<file path="config.mk">
export PLATFORM = ihp-sg13g2
export DESIGN_NAME = p8_sequencer
export DESIGN_NICKNAME = d
export VERILOG_FILES = /design/src/rtl/p8_seq_defs.sv /design/src/rtl/p8_prog_mem.sv /design/src/rtl/p8_sequencer.sv
export SDC_FILE = /design/constraint.sdc
export NUM_CORES = 1
export LEC_CHECK = 0
export BUFFER_PORTS_ARGS = -buffer_cell sg13g2_buf_2
export CAP_MARGIN = 20
export CORE_ASPECT_RATIO = 2
export CORE_MARGIN = 24
export CORE_UTILIZATION = 59
export CTS_CLUSTER_DIAMETER = 150
export DETAILED_ROUTE_END_ITERATION = 7
export HOLD_SLACK_MARGIN = 0.1
export PLACE_DENSITY = 0.8
export SETUP_SLACK_MARGIN = 0.05
export SYNTH_ARGS = -nofsm -noshare
export SYNTH_HDL_FRONTEND = slang
export SYNTH_SLANG_ARGS = --single-unit
</file>
<file path="constraint.sdc">
create_clock -name clock -period 4.1 [get_ports clock]
set_clock_uncertainty 0.2 [all_clocks]
set_input_delay 0.82 -clock clock [delete_from_list [all_inputs] [get_ports clock]]
set_output_delay 0.82 -clock clock [all_outputs]
set_load 0.01 [all_outputs]
</file>
<file path="src/rtl/p8_seq_defs.sv">
// Shared definitions for the P8 sequencer.
// Holds the program word layout, the sequencer op (sop) encodings and the
// controller state encodings. The field helpers keep bit positions in one place.
package p8_seq_defs;

  localparam int unsigned WORD_W  = 16;
  localparam int unsigned SOP_MSB = 15;
  localparam int unsigned SOP_LSB = 12;
  localparam int unsigned PAY_MSB = 11;
  localparam int unsigned PAY_LSB = 0;
  localparam int unsigned INST_W  = 12;

  typedef enum logic [3:0] {
    SEQ_ISSUE = 4'd0,
    SEQ_WAIT  = 4'd1,
    SEQ_LOOP  = 4'd2,
    SEQ_DJNZ  = 4'd3,
    SEQ_JMP   = 4'd4,
    SEQ_HALT  = 4'd5
  } sop_e;

  typedef enum logic [1:0] {
    StIdle   = 2'd0,
    StRun    = 2'd1,
    StWait   = 2'd2,
    StHalted = 2'd3
  } state_e;

  function automatic logic [3:0] word_sop(input logic [WORD_W-1:0] word);
    return word[SOP_MSB:SOP_LSB];
  endfunction

  function automatic logic [INST_W-1:0] word_payload(input logic [WORD_W-1:0] word);
    return word[PAY_MSB:PAY_LSB];
  endfunction

endpackage

</file>
<file path="src/rtl/p8_prog_mem.sv">
// Program store for the P8 sequencer.
// 2**AW x WORD_W register array, synchronous write, combinational read.
// Contents are deliberately not reset so a program survives a reset.
// Ports:
//   clock  system clock
//   we     write strobe (already qualified by the controller)
//   waddr  write address
//   wdata  write data
//   raddr  read address
//   rdata  combinational read data at raddr
module p8_prog_mem
  import p8_seq_defs::*;
#(
  parameter int unsigned AW = 4
) (
  input  logic              clock,
  input  logic              we,
  input  logic [AW-1:0]     waddr,
  input  logic [WORD_W-1:0] wdata,
  input  logic [AW-1:0]     raddr,
  output logic [WORD_W-1:0] rdata
);

  logic [WORD_W-1:0] mem [2**AW];

  always_ff @(posedge clock) begin
    if (we) begin
      mem[waddr] <= wdata;
    end
  end

  assign rdata = mem[raddr];

endmodule

</file>
<file path="src/rtl/p8_sequencer.sv">
// P8 sequencer: runs a small local program that issues 12-bit
// {opcode, immediate} instructions to P8 peripherals, with wait, loop,
// jump and halt control words.
// Ports:
//   clock      system clock, rising edge
//   reset      asynchronous active-low reset
//   prog_we    program write strobe, honoured only in IDLE/HALTED
//   prog_addr  program write address
//   prog_data  program word {sop[15:12], payload[11:0]}
//   start      pulse: run from address 0 (ignored while busy)
//   stop       pulse: abort a running program (beats start)
//   inst       registered peripheral instruction, holds last issued value
//   inst_en    one-cycle valid per executed ISSUE
//   busy       high in RUN and WAIT
//   done       set by HALT, cleared by start/stop
//   error      set by an illegal sop, cleared by start/stop
//   pc         current program counter
module p8_sequencer
  import p8_seq_defs::*;
#(
  parameter int unsigned PROG_AW = 4,
  parameter int unsigned WAIT_W  = 8
) (
  input  logic               clock,
  input  logic               reset,
  input  logic               prog_we,
  input  logic [PROG_AW-1:0] prog_addr,
  input  logic [WORD_W-1:0]  prog_data,
  input  logic               start,
  input  logic               stop,
  output logic [INST_W-1:0]  inst,
  output logic               inst_en,
  output logic               busy,
  output logic               done,
  output logic               error,
  output logic [PROG_AW-1:0] pc
);

  state_e               state_q, state_d;
  logic [PROG_AW-1:0]   pc_q, pc_d;
  logic [WAIT_W-1:0]    loop_cnt_q, loop_cnt_d;
  logic [WAIT_W-1:0]    wait_cnt_q, wait_cnt_d;
  logic [INST_W-1:0]    inst_q, inst_d;
  logic                 inst_en_q, inst_en_d;
  logic                 done_q, done_d;
  logic                 error_q, error_d;

  logic [WORD_W-1:0]    word;
  logic [3:0]           sop;
  logic [INST_W-1:0]    payload;
  logic [PROG_AW-1:0]   pc_inc;
  logic                 mem_we;

  assign mem_we = prog_we & ((state_q == StIdle) | (state_q == StHalted));

  p8_prog_mem #(
    .AW (PROG_AW)
  ) u_prog_mem (
    .clock (clock),
    .we    (mem_we),
    .waddr (prog_addr),
    .wdata (prog_data),
    .raddr (pc_q),
    .rdata (word)
  );

  assign sop     = word_sop(word);
  assign payload = word_payload(word);
  assign pc_inc  = pc_q + PROG_AW'(1);  // wraps past the last word to 0

  // State register
  always_ff @(posedge clock or negedge reset) begin
    if (!reset) begin
      state_q    <= StIdle;
      pc_q       <= '0;
      loop_cnt_q <= '0;
      wait_cnt_q <= '0;
      inst_q     <= '0;
      inst_en_q  <= 1'b0;
      done_q     <= 1'b0;
      error_q    <= 1'b0;
    end else begin
      state_q    <= state_d;
      pc_q       <= pc_d;
      loop_cnt_q <= loop_cnt_d;
      wait_cnt_q <= wait_cnt_d;
      inst_q     <= inst_d;
      inst_en_q  <= inst_en_d;
      done_q     <= done_d;
      error_q    <= error_d;
    end
  end

  // Next-state logic
  always_comb begin
    state_d    = state_q;
    pc_d       = pc_q;
    loop_cnt_d = loop_cnt_q;
    wait_cnt_d = wait_cnt_q;
    inst_d     = inst_q;
    inst_en_d  = 1'b0;
    done_d     = done_q;
    error_d    = error_q;

    unique case (state_q)
      StIdle, StHalted: begin
        // stop has no effect here but still masks a coincident start
        if (start && !stop) begin
          state_d = StRun;
          pc_d    = '0;
          done_d  = 1'b0;
          error_d = 1'b0;
        end
      end

      StRun: begin
        if (stop) begin
          state_d = StIdle;
          done_d  = 1'b0;
          error_d = 1'b0;
        end else begin
          case (sop)
            SEQ_ISSUE: begin
              inst_d    = payload;
              inst_en_d = 1'b1;
              pc_d      = pc_inc;
            end
            SEQ_WAIT: begin
              // This cycle plus one WAIT cycle per count: 1 + N in total
              wait_cnt_d = payload[WAIT_W-1:0];
              if (payload[WAIT_W-1:0] != '0) begin
                state_d = StWait;
              end else begin
                pc_d = pc_inc;
              end
            end
            SEQ_LOOP: begin
              loop_cnt_d = payload[WAIT_W-1:0];
              pc_d       = pc_inc;
            end
            SEQ_DJNZ: begin
              if (loop_cnt_q != '0) begin
                loop_cnt_d = loop_cnt_q - WAIT_W'(1);
                pc_d       = payload[PROG_AW-1:0];
              end else begin
                pc_d = pc_inc;
              end
            end
            SEQ_JMP: begin
              pc_d = payload[PROG_AW-1:0];
            end
            SEQ_HALT: begin
              state_d = StHalted;
              done_d  = 1'b1;
            end
            default: begin
              state_d = StHalted;
              error_d = 1'b1;
              done_d  = 1'b0;
            end
          endcase
        end
      end

      StWait: begin
        if (stop) begin
          state_d = StIdle;
          done_d  = 1'b0;
          error_d = 1'b0;
        end else begin
          wait_cnt_d = wait_cnt_q - WAIT_W'(1);
          if (wait_cnt_q == WAIT_W'(1)) begin
            state_d = StRun;
            pc_d    = pc_inc;
          end
        end
      end

      default: state_d = StIdle;
    endcase
  end

  // Outputs
  always_comb begin
    busy    = (state_q == StRun) || (state_q == StWait);
    inst    = inst_q;
    inst_en = inst_en_q;
    done    = done_q;
    error   = error_q;
    pc      = pc_q;
  end

endmodule

</file>
==> results.json, run 1 <==
{
  "register_area_um2": 14400,
  "port_buffers": 44,
  "required_ns": 4.04,
  "insertion_delay_ns": 0.26,
  "grt_pass1_vias": 8852,
  "tightest_slew_ns": 0.645,
  "max-clock-path-buffers": 3,
  "use_metal3_pct": 12.9,
  "relSlewSlack_pct": 74.3,
  "dieArea_um2": 66100,
  "synth_cell_types": 37,
  "ys_top_cells_by_area": "dfrbpq_1, mux2_1, mux4_1",
  "syn_to_final_growth_pct": 17.1,
  "worst_slack_ns": 1.23,
  "cp_max_fo": 8,
  "layout_min_cycle_time_ns": 2.87,
  "cp_cell_sequence": "buf_1, buf_1, mux4_1, a22oi_1, nand3b_1, nor2b_2, and3_2, o21ai_1, buf_1, buf_1, o21ai_1, o21ai_1",
  "min_period_over_period_pct": 69.9,
  "ctsHtreeMaxLevel": 3,
  "fin_total_pwr_mw": 11.1,
  "timing.fmax_mhz": 349,
  "grt_overflow": 0,
  "drt.antenna.violating_nets": 0,
  "cts_buffers": 46,
  "grtUsageTotal_pct": 9.27,
  "synth_top_area_cell": "dfrbpq_1",
  "dieWidth_um": 194,
  "dp_hpwl_mm": 34.0,
  "power_density_nw_per_um2": 376,
  "grt_max_degree": 9,
  "cp_common_cell": "buf_1",
  "critPathSlowestCell": "nand3b_1",
  "cts_tree": "done",
  "rsz0062_at_grt": "no",
  "tap_cells": 0,
  "fin_nets": 1360,
  "core_area_um2": 41900,
  "routedWlPerCell_um": 34.4,
  "tns_ns": 0,
  "hold_path.class": "reg2reg",
  "num_rows": 76,
  "clock-root-buffer": "buf_16",
  "cp.arrival_ns": 2.80,
  "syn_area_um2": 25200,
  "drv_cap": 0,
  "synth_flop_cell": "dfrbpq_1",
  "dp_slack_ns": 1.28,
  "p_comb_share_pct": 22.2,
  "cpPeakStageDelay_ns": 0.33,
  "drt_iter0_markers": 530,
  "grtUsagemetal2_pct": 25.3,
  "p_int_mw": 8.68,
  "ys_seq_area_share_pct": 56.9,
  "setup_violations": 0,
  "cts_setup_buffers": 0,
  "path_buf_inv": 4,
  "crit_family": "buffers and inverters",
  "synth_warnings": 1,
  "syn_inst": 978,
  "end_kind": "flip-flop",
  "avgSynthCellArea_um2": 25.8,
  "drive_gt1_share_pct": 7.93,
  "drtPass1Iterations": 4,
  "final_hold_viol_count": 0,
  "pwr-share-seq_pct": 54.3,
  "ys_seq_elements": 293,
  "swShare_pct": 21.8,
  "clkTransAtPathRegs_ns": 0.03,
  "multiInputGateArea_um2": 9790,
  "synthDominantCellAreaShare_pct": 56.9,
  "drc": 0,
  "ios": 45,
  "place_congestion": 0.472,
  "die_y_um": 341,
  "vias": 8586,
  "maxSlewViolCount": 0,
  "power_switching_mw": 2.42,
  "clock_power_share_pct": 23.5,
  "ir_drop_v": 0.00600,
  "grt_first_pass_wirelength_mm": 68.8,
  "leakage_nw": 994,
  "cts.sinks": 293,
  "cp-start-kind": "flip-flop",
  "antenna_found_initial": 0,
  "avgViaCountPerCell": 6.42,
  "fillers": 1711,
  "critPathKind": "reg2reg",
  "r2r_slack_ns": 1.23,
  "diodes": 0,
  "busiest_layer": "Metal2",
  "drv_fanout": 0,
  "use_metal4_pct": 0.0724,
  "status": "finished clean",
  "finalWirelength_mm": 45.9,
  "start_util_pct": 60.2
}
synthesized netlist by cell type, types with 6 or more instances:
cell type / count
a21o_1: 6
a21oi_1: 17
a22oi_1: 28
buf_1: 63
buf_2: 23
buf_4: 6
dfrbpq_1: 293
inv_1: 20
mux2_1: 284
mux4_1: 69
nand2_1: 24
nand2b_1: 7
nand3_1: 9
nor2_1: 30
nor2b_1: 13
nor3_1: 8
o21ai_1: 36
power groups by stage:
stage,clock network (mW),logic [mW],registers (mW)
after floorplan,0,1.94,5.86
after global placement,0,2.38,6.02
after detailed placement,0,2.43,6.06
after CTS,2.61,2.46,6.03
after global routing,2.71,2.66,6.12
final,2.61,2.46,6.03
placed cells by master, fill, tap and decap left out, drive strengths merged, types with 5 or more instances in the layout:
| cell | instances |
|---|---|
| dfrbpq | 293 |
| mux2 | 284 |
| tiehi | 256 |
| buf | 202 |
| mux4 | 69 |
| o21ai | 36 |
| nor2 | 31 |
| a22oi | 28 |
| nand2 | 26 |
| inv | 20 |
| a21oi | 18 |
| nor2b | 14 |
| nand3 | 9 |
| nor3 | 9 |
| nand2b | 7 |
| a21o | 6 |
| nor4 | 6 |
| and2 | 5 |
| nand3b | 5 |
sequential cells by signal, summed over array words and instances (netlist names), 2 cells and up:
signal	count
inst	12
state_q	2
u_prog_mem.mem	256
pc	4
wait_cnt_q	8
loop_cnt_q	8
repair_timing:
| item | CTS | global route |
|---|---|---|
| resized for setup | 0 | 0 |
| endpoints found under the hold margin | 1 | 0 |
| hold buffers | 1 | 0 |
cells by family after synthesis:
family | synth area share, %
compound gates | 3.53
buf+inv | 4.33
mux | 30.8
xor+xnor | 0.0575
flops | 56.9
simple gates | 4.36
other cells | 0.0288
tightest hold or removal path, stage by stage, from the launching register on:
cell and delay (ns):
dfrbpq_1 0.19, a21oi_1 0.05, a21oi_1 0.03
per-stage QoR:
step	cells	hold slack, ns	cell area (um2)	util (%)
6_report	1337	0.108	29600	70.5
5_1_grt	1337	0.123	29600	70.5
4_1_cts	1337	0.106	29600	70.5
3_5_place_dp	1286	0.0794	27300	65.1
3_3_place_gp	1286	0.0731	27300	65.1
2_1_floorplan	1233	0.0606	27100	-
path summary, 6_finish.rpt:
check	from	end	cells past startpoint
min in group asynchronous	reset	wait_cnt_q[7]	1
max in group asynchronous	reset	pc[1]	3
worst max-delay path	pc[0]	wait_cnt_q[3]	12
worst min-delay path	error	error	2
worst min register to register	error	error	2
worst max register to register	pc[0]	wait_cnt_q[3]	12
layout make-up:
| cell class | instances | share of cell area, % |
|---|---|---|
| tie cells | 256 | 6.28 |
| inverters | 20 | 0.368 |
| repair buffers | 153 | 4.08 |
| flip-flops and latches | 293 | 48.6 |
| multi-input cells | 565 | 33.1 |
| clock buffers | 50 | 7.60 |
per-layer routing:
metal	vias up	wire length (um)
Metal1	4359	-
Metal2	4029	26800
Metal3	198	18000
Metal4	0	1150
Metal5	-	0
Note: power is estimated with default switching activity, not from simulation.
==> run 2, diff against run 1 <==
Settings changed: ABC_AREA set to 1, PLACE_DENSITY 0.8 to 0.79.
Clock period 4.1 ns to 2.7 ns, I/O delays scaled along.
==> run 2 against run 1 <==
Fmax rose by 23%. Synthesized cell count rose by 76%. Via count rose by 63%. Register-to-register slack got worse by 0.86 ns. Cell area rose by 12%. Power rose by 71%.
==> results.json, run 2 <==
{
  "status": "finished clean",
  "drv_cap": 0,
  "p_int_mw": 14.1,
  "dieArea_um2": 69000,
  "largest_reg_flops": 256,
  "timing.fmax_mhz": 430,
  "syn_to_final_growth_pct": 24.8,
  "insertion_delay_ns": 0.26,
  "finalWirelength_mm": 60.6,
  "cts.sinks": 293,
  "yosysMostFrequentCell": "nand2_1",
  "instances_no_fill": 2276,
  "power_density_nw_per_um2": 573,
  "r2r_slack_ns": 0.38,
  "critPathKind": "reg2reg",
  "start_util_pct": 60.2,
  "ir_drop_v": 0.0113,
  "fin_util_pct": 75.2,
  "avgSynthCellArea_um2": 15.4,
  "mostFrequentLayoutCell": "nand2_1",
  "layout_min_cycle_time_ns": 2.32,
  "hold_path.class": "reg2reg",
  "die_y_um": 348,
  "synth_flop_cell": "dfrbpq_1",
  "cts_tree": "done",
  "synth_top_area_cell": "dfrbpq_1",
  "rsz0062_at_grt": "no",
  "drtPass1Iterations": 5,
  "r2r_start": "pc[0]",
  "tns_ns": 0,
  "tightest_slew_ns": 0.397,
  "cts.repair.resized": 0,
  "antenna_found_initial": 0,
  "avgViaCountPerCell": 6.14,
  "min_path_cells": 2,
  "synthDominantCellAreaShare_pct": 54.0,
  "core_area_um2": 44200,
  "ys_top_cells_by_area": "dfrbpq_1, nand2_1, o21ai_1",
  "clkTransAtPathRegs_ns": 0.02,
  "vias": 13974,
  "dieWidth_um": 198,
  "final_hold_viol_count": 0,
  "cp_max_fo": 8,
  "hold_start": "u_prog_mem.mem[13][8]",
  "worst_slack_ns": 0.377,
  "cts_setup_buffers": 0,
  "p_comb_share_pct": 28.5,
  "maxSlewViolCount": 0,
  "clock_power_share_pct": 20.9,
  "cp.arrival_ns": 2.27,
  "timing.rr.end": "pc[0]",
  "grt_max_degree": 9,
  "drt_iter0_markers": 1182,
  "synth-simple-area-share_pct": 25.2,
  "synth_comb_area_leader": "simple AND/OR/NAND/NOR gates",
  "dp_slack_ns": 0.434,
  "hold_path_end": "u_prog_mem.mem[13][8]",
  "diodes": 0,
  "power_switching_mw": 4.88,
  "setup_violations": 0,
  "num_rows": 78,
  "synth_xor_xnor_area_share_pct": 0.164,
  "dp_cells": 2105,
  "cp-start-kind": "flip-flop",
  "grt_first_pass_wirelength_mm": 93.7,
  "max-clock-path-buffers": 3,
  "fillers": 1956,
  "grt_pass1_vias": 13232,
  "leakage_nw": 909,
  "pwr-share-seq_pct": 50.6,
  "fin_nets": 2299,
  "syn_inst": 1726,
  "min_period_over_period_pct": 86.1,
  "clock-root-buffer": "buf_16",
  "place_congestion": 0.507,
  "grtUsageTotal_pct": 11.7,
  "cts_buffers": 46,
  "relSlewSlack_pct": 84.2,
  "drt.antenna.violating_nets": 0,
  "port_buffers": 44,
  "ctsHtreeMaxLevel": 3,
  "syn_area_um2": 26600,
  "drv_fanout": 0,
  "postCtsHoldBufs": 121,
  "ios": 45,
  "synth_compound_area_share_pct": 13.5,
  "synth_cell_types": 32,
  "synthMuxAreaShare_pct": 0.205,
  "routedWlPerCell_um": 26.6,
  "required_ns": 2.64,
  "ys_seq_elements": 293,
  "drive_gt1_share_pct": 6.55,
  "swShare_pct": 25.6,
  "synth_warnings": 1,
  "grt_overflow": 0,
  "tap_cells": 0,
  "drc": 0,
  "ys_seq_area_share_pct": 54.0,
  "reg2reg_depth": 16,
  "final_cell_mix": "nand2_1, o21ai_1, dfrbpq_1, tiehi, buf_1",
  "top_register": "u_prog_mem.mem",
  "end_kind": "flip-flop",
  "ys_top_cells_by_count": "nand2_1, dfrbpq_1, o21ai_1",
  "dp_hpwl_mm": 44.2
}
run 2: cells by family after synthesis:
family          count (synthesis)
flops                         293
simple gates                  833
buf+inv                       201
compound gates                392
mux                             3
xor+xnor                        3
other cells                     1
run 2: worst max-delay path by stage:
stage / cells past startpoint / slack [ns] / to / startpoint
after floorplan: 16 / 0.95 / wait_cnt_q[1] / pc[1]
after global placement: 15 / 0.46 / pc[3] / pc[0]
after detailed placement: 10 / 0.43 / u_prog_mem.mem[4][1] / state_q[0]
after CTS: 16 / 0.40 / pc[0] / pc[0]
after global routing: 16 / 0.16 / pc[0] / pc[0]
final: 16 / 0.38 / pc[0] / pc[0]
run 2: metrics by stage:
step	hold WS [ns]	power, mW	area, um2
final	0.0958	19.0	33200
after global routing	0.111	19.9	33200
after CTS	0.100	18.9	33200
after detailed placement	0.0801	13.9	29000
after global placement	0.0752	13.7	29000
after floorplan	0.0657	12.6	28400
run 2: power groups by stage:
stage / Sequential (mW) / Clock [mW] / Combinational [mW]
final: 9.62 / 3.98 / 5.43
after CTS: 9.57 / 3.97 / 5.31
after global placement: 9.62 / 0 / 4.03
after global routing: 9.77 / 4.13 / 5.97
after detailed placement: 9.68 / 0 / 4.18
after floorplan: 9.42 / 0 / 3.19
run 2: metal layers:
metal / vias up / GRT usage [%] / wire (um)
Metal5: - / 0 / 51
Metal3: 820 / 15.3 / 22500
Metal2: 6386 / 32.4 / 31600
Metal1: 6762 / - / -
Metal4: 6 / 0.933 / 6350
run 2: worst max-delay path: stages (launching register included):
cell      delay, ns
dfrbpq_1       0.26
buf_1          0.20
buf_1          0.20
buf_1          0.22
nand2b_1       0.11
nand3_1        0.07
nand3_1        0.10
nand2_1        0.05
nor2_1         0.04
nor2_2         0.15
nand2_1        0.09
nor2_1         0.09
nand2_2        0.07
nand2_1        0.04
nand3_1        0.15
nand2_1        0.09
nand2_1        0.07
run 2: cell type report:
cell class	count	area, um2	share of cell area (%)
Sequential cell	293	14400	43.2
Multi-Input combinational cell	1231	10400	31.3
Timing Repair Buffer	362	3840	11.6
Clock buffer	50	2250	6.77
Tie cell	256	1860	5.60
Inverter	84	488	1.47
==> run 3, diff against run 2 <==
Settings changed: CTS_CLUSTER_DIAMETER 150 to not set, CTS_CLUSTER_SIZE set to 8, SYNTH_HIERARCHICAL set to 1.
==> run 3 against run 2 <==
Register-to-register slack worse by 0.12 ns. Worst setup slack worse by 0.12 ns. Sequential power about the same. Largest cell class unchanged. Clock-buffer cell count unchanged. Highest routed layer unchanged. Via count about the same. Flip-flop and latch count unchanged. Final cell count up 2.1%. Utilization down 1.1 points. Combinational power up 15%. First-iteration DRC count down 14%. Largest power group unchanged.
==> results.json, run 3 <==
{
  "syn_to_final_growth_pct": 23.5,
  "synth_top_area_cell": "dfrbpq_1",
  "r2r_slack_ns": 0.25,
  "path_buf_inv": 6,
  "ir_drop_v": 0.0244,
  "syn_area_um2": 27100,
  "dieArea_um2": 70000,
  "insertion_delay_ns": 0.27,
  "synth-simple-area-share_pct": 26.5,
  "cp.arrival_ns": 2.39,
  "synth_compound_area_share_pct": 11.8,
  "synth_warnings": 4,
  "required_ns": 2.64,
  "mostFrequentLayoutCell": "nand2_1",
  "place_congestion": 0.531,
  "clock-root-buffer": "buf_16",
  "use_metal4_pct": 1.01,
  "cts.sinks": 293,
  "core_area_um2": 45200,
  "drt.antenna.violating_nets": 0,
  "synth_xor_xnor_area_share_pct": 0.161,
  "maxSlewViolCount": 0,
  "tightest_slew_ns": 0.384,
  "cp_common_cell": "nand2_1",
  "cp-startpoint": "pc[2]",
  "power_switching_mw": 5.48,
  "rsz0062_at_grt": "no",
  "avgSynthCellArea_um2": 15.2,
  "drc": 0,
  "crit_family": "simple AND/OR/NAND/NOR gates",
  "cp_max_fo": 8,
  "cp-start-kind": "flip-flop",
  "min_period_over_period_pct": 90.6,
  "ys_top_cells_by_area": "dfrbpq_1, nand2_1, o21ai_1",
  "hold_path_end": "u_prog_mem/mem[6][4]",
  "drt_iter0_markers": 1012,
  "clkTransAtPathRegs_ns": 0.02,
  "max-clock-path-buffers": 3,
  "hold_start": "u_prog_mem/mem[6][4]",
  "reg2reg_depth": 18,
  "ctsHtreeMaxLevel": 3,
  "synth_comb_area_leader": "simple AND/OR/NAND/NOR gates",
  "dieWidth_um": 199,
  "synthMuxAreaShare_pct": 0.402,
  "timing.rr.end": "pc[2]",
  "cts_buffers": 46,
  "leakage_nw": 960,
  "end_kind": "flip-flop",
  "tns_ns": 0,
  "drv_fanout": 0,
  "synth_flop_cell": "dfrbpq_1",
  "synth_cell_types": 31,
  "top_register": "u_prog_mem/mem",
  "use_metal3_pct": 14.7,
  "critPathKind": "reg2reg",
  "cp_cell_sequence": "buf_8, buf_1, buf_1, a21oi_1, nand2_1, nand3_1, nand3_1, nand2_1, nor4_1, buf_1, nand2_1, nand2_1, a21oi_1, nor3_2, buf_8, inv_1, nand2_1, nor2b_1",
  "setup_violations": 0,
  "pwr-share-seq_pct": 48.4,
  "ys_seq_area_share_pct": 53.1,
  "final_hold_viol_count": 0,
  "cts_tree": "done",
  "num_rows": 79,
  "grt_first_pass_wirelength_mm": 91.7,
  "ys_seq_elements": 293,
  "diodes": 0,
  "grt_pass1_vias": 13241,
  "busiest_layer": "Metal2",
  "relSlewSlack_pct": 84.7,
  "grt_overflow": 0,
  "vias": 13965,
  "clock_power_share_pct": 20.0,
  "grt_max_degree": 9,
  "register_area_um2": 14400,
  "swShare_pct": 27.6,
  "worst_slack_ns": 0.255,
  "cpPeakStageDelay_ns": 0.28,
  "grtUsagemetal2_pct": 31.5,
  "largest_reg_flops": 256,
  "tap_cells": 0,
  "synthDominantCellAreaShare_pct": 53.1,
  "grtUsageTotal_pct": 11.3,
  "fillers": 2021,
  "antenna_found_initial": 0,
  "hold_path.class": "reg2reg",
  "routedWlPerCell_um": 25.5,
  "layout_min_cycle_time_ns": 2.45,
  "syn_inst": 1785,
  "final_cell_mix": "nand2_1, dfrbpq_1, tiehi, o21ai_1, buf_1",
  "start_util_pct": 59.9,
  "dp_hpwl_mm": 42.9,
  "dp_slack_ns": 0.242,
  "timing.fmax_mhz": 409,
  "ios": 45,
  "multiInputGateArea_um2": 10500,
  "drtPass1Iterations": 5,
  "drive_gt1_share_pct": 8.52,
  "yosysMostFrequentCell": "nand2_1",
  "critPathSlowestCell": "dfrbpq_1",
  "finalWirelength_mm": 59.2,
  "min_path_cells": 2,
  "die_y_um": 351,
  "power_density_nw_per_um2": 594,
  "r2r_start": "pc[2]",
  "p_comb_share_pct": 31.6,
  "fin_nets": 2347,
  "port_buffers": 44,
  "p_int_mw": 14.4,
  "status": "finished clean",
  "avgViaCountPerCell": 6.01,
  "ys_top_cells_by_count": "nand2_1, dfrbpq_1, o21ai_1",
  "drv_cap": 0
}
## run 3: layer usage
layer	up-vias	wire length (um)
Metal2	6371	31600
Metal1	6845	-
Metal4	14	5800
Metal3	735	21800
Metal5	-	48
## run 3: worst register-to-register path, stage delays in order (launching register included)
cell      delay, ns
dfrbpq_1       0.28
buf_8          0.14
buf_1          0.14
buf_1          0.16
a21oi_1        0.09
nand2_1        0.05
nand3_1        0.07
nand3_1        0.08
nand2_1        0.13
nor4_1         0.19
buf_1          0.14
nand2_1        0.07
nand2_1        0.05
a21oi_1        0.08
nor3_2         0.13
buf_8          0.11
inv_1          0.06
nand2_1        0.04
nor2b_1        0.10
## run 3: repair_timing
action | in CTS | in global routing
setup endpoints to repair | 0 | 6
hold endpoints to repair | 103 | 0
setup buffers | 0 | 1
hold buffers | 103 | 0
resized for setup | 0 | 3
## run 3: power by group through the flow
stage	registers [mW]	clock network (mW)	logic, mW
final	9.60	3.97	6.27
after detailed placement	9.66	0	5.12
after floorplan	9.42	0	3.76
after global routing	9.76	4.13	6.92
after CTS	9.57	3.98	6.10
after global placement	9.62	0	4.97
## run 3: cell type report
cell class	count	area share (%)
inverter	127	2.18
clock buffer	50	6.72
multi-input combinational	1241	31.5
sequential	293	42.9
tie	256	5.56
timing repair buffer	357	11.1
## run 3: metrics by stage
stage                     utilization [%]  power, mW  hold WS [ns]  instance area [um2]  std cells
after floorplan                         -       13.2        0.0654                28900       2040
after CTS                            73.9       19.7         0.100                33400       2323
after global placement               65.2       14.6        0.0754                29500       2170
after detailed placement             65.2       14.8        0.0784                29500       2170
final                                74.0       19.8        0.0930                33400       2324
after global routing                 74.0       20.8         0.107                33400       2324
## run 3: worst max path at each step
stage	cells after the start	end	slack [ns]
floorplan	15	loop_cnt_q[3]	0.75
CTS	17	pc[3]	0.18
detailed placement	17	pc[2]	0.24
finish	18	pc[2]	0.25
global placement	17	pc[2]	0.32
global route	18	pc[2]	0.06
## run 3: cell families after synthesis
kind of cell,after synthesis
xor gates and xnor gates,3
buffers and inverters,250
AOI/OAI and AO/OA,349
DFF,293
muxes,6
and+or+nand+nor,883
other,1
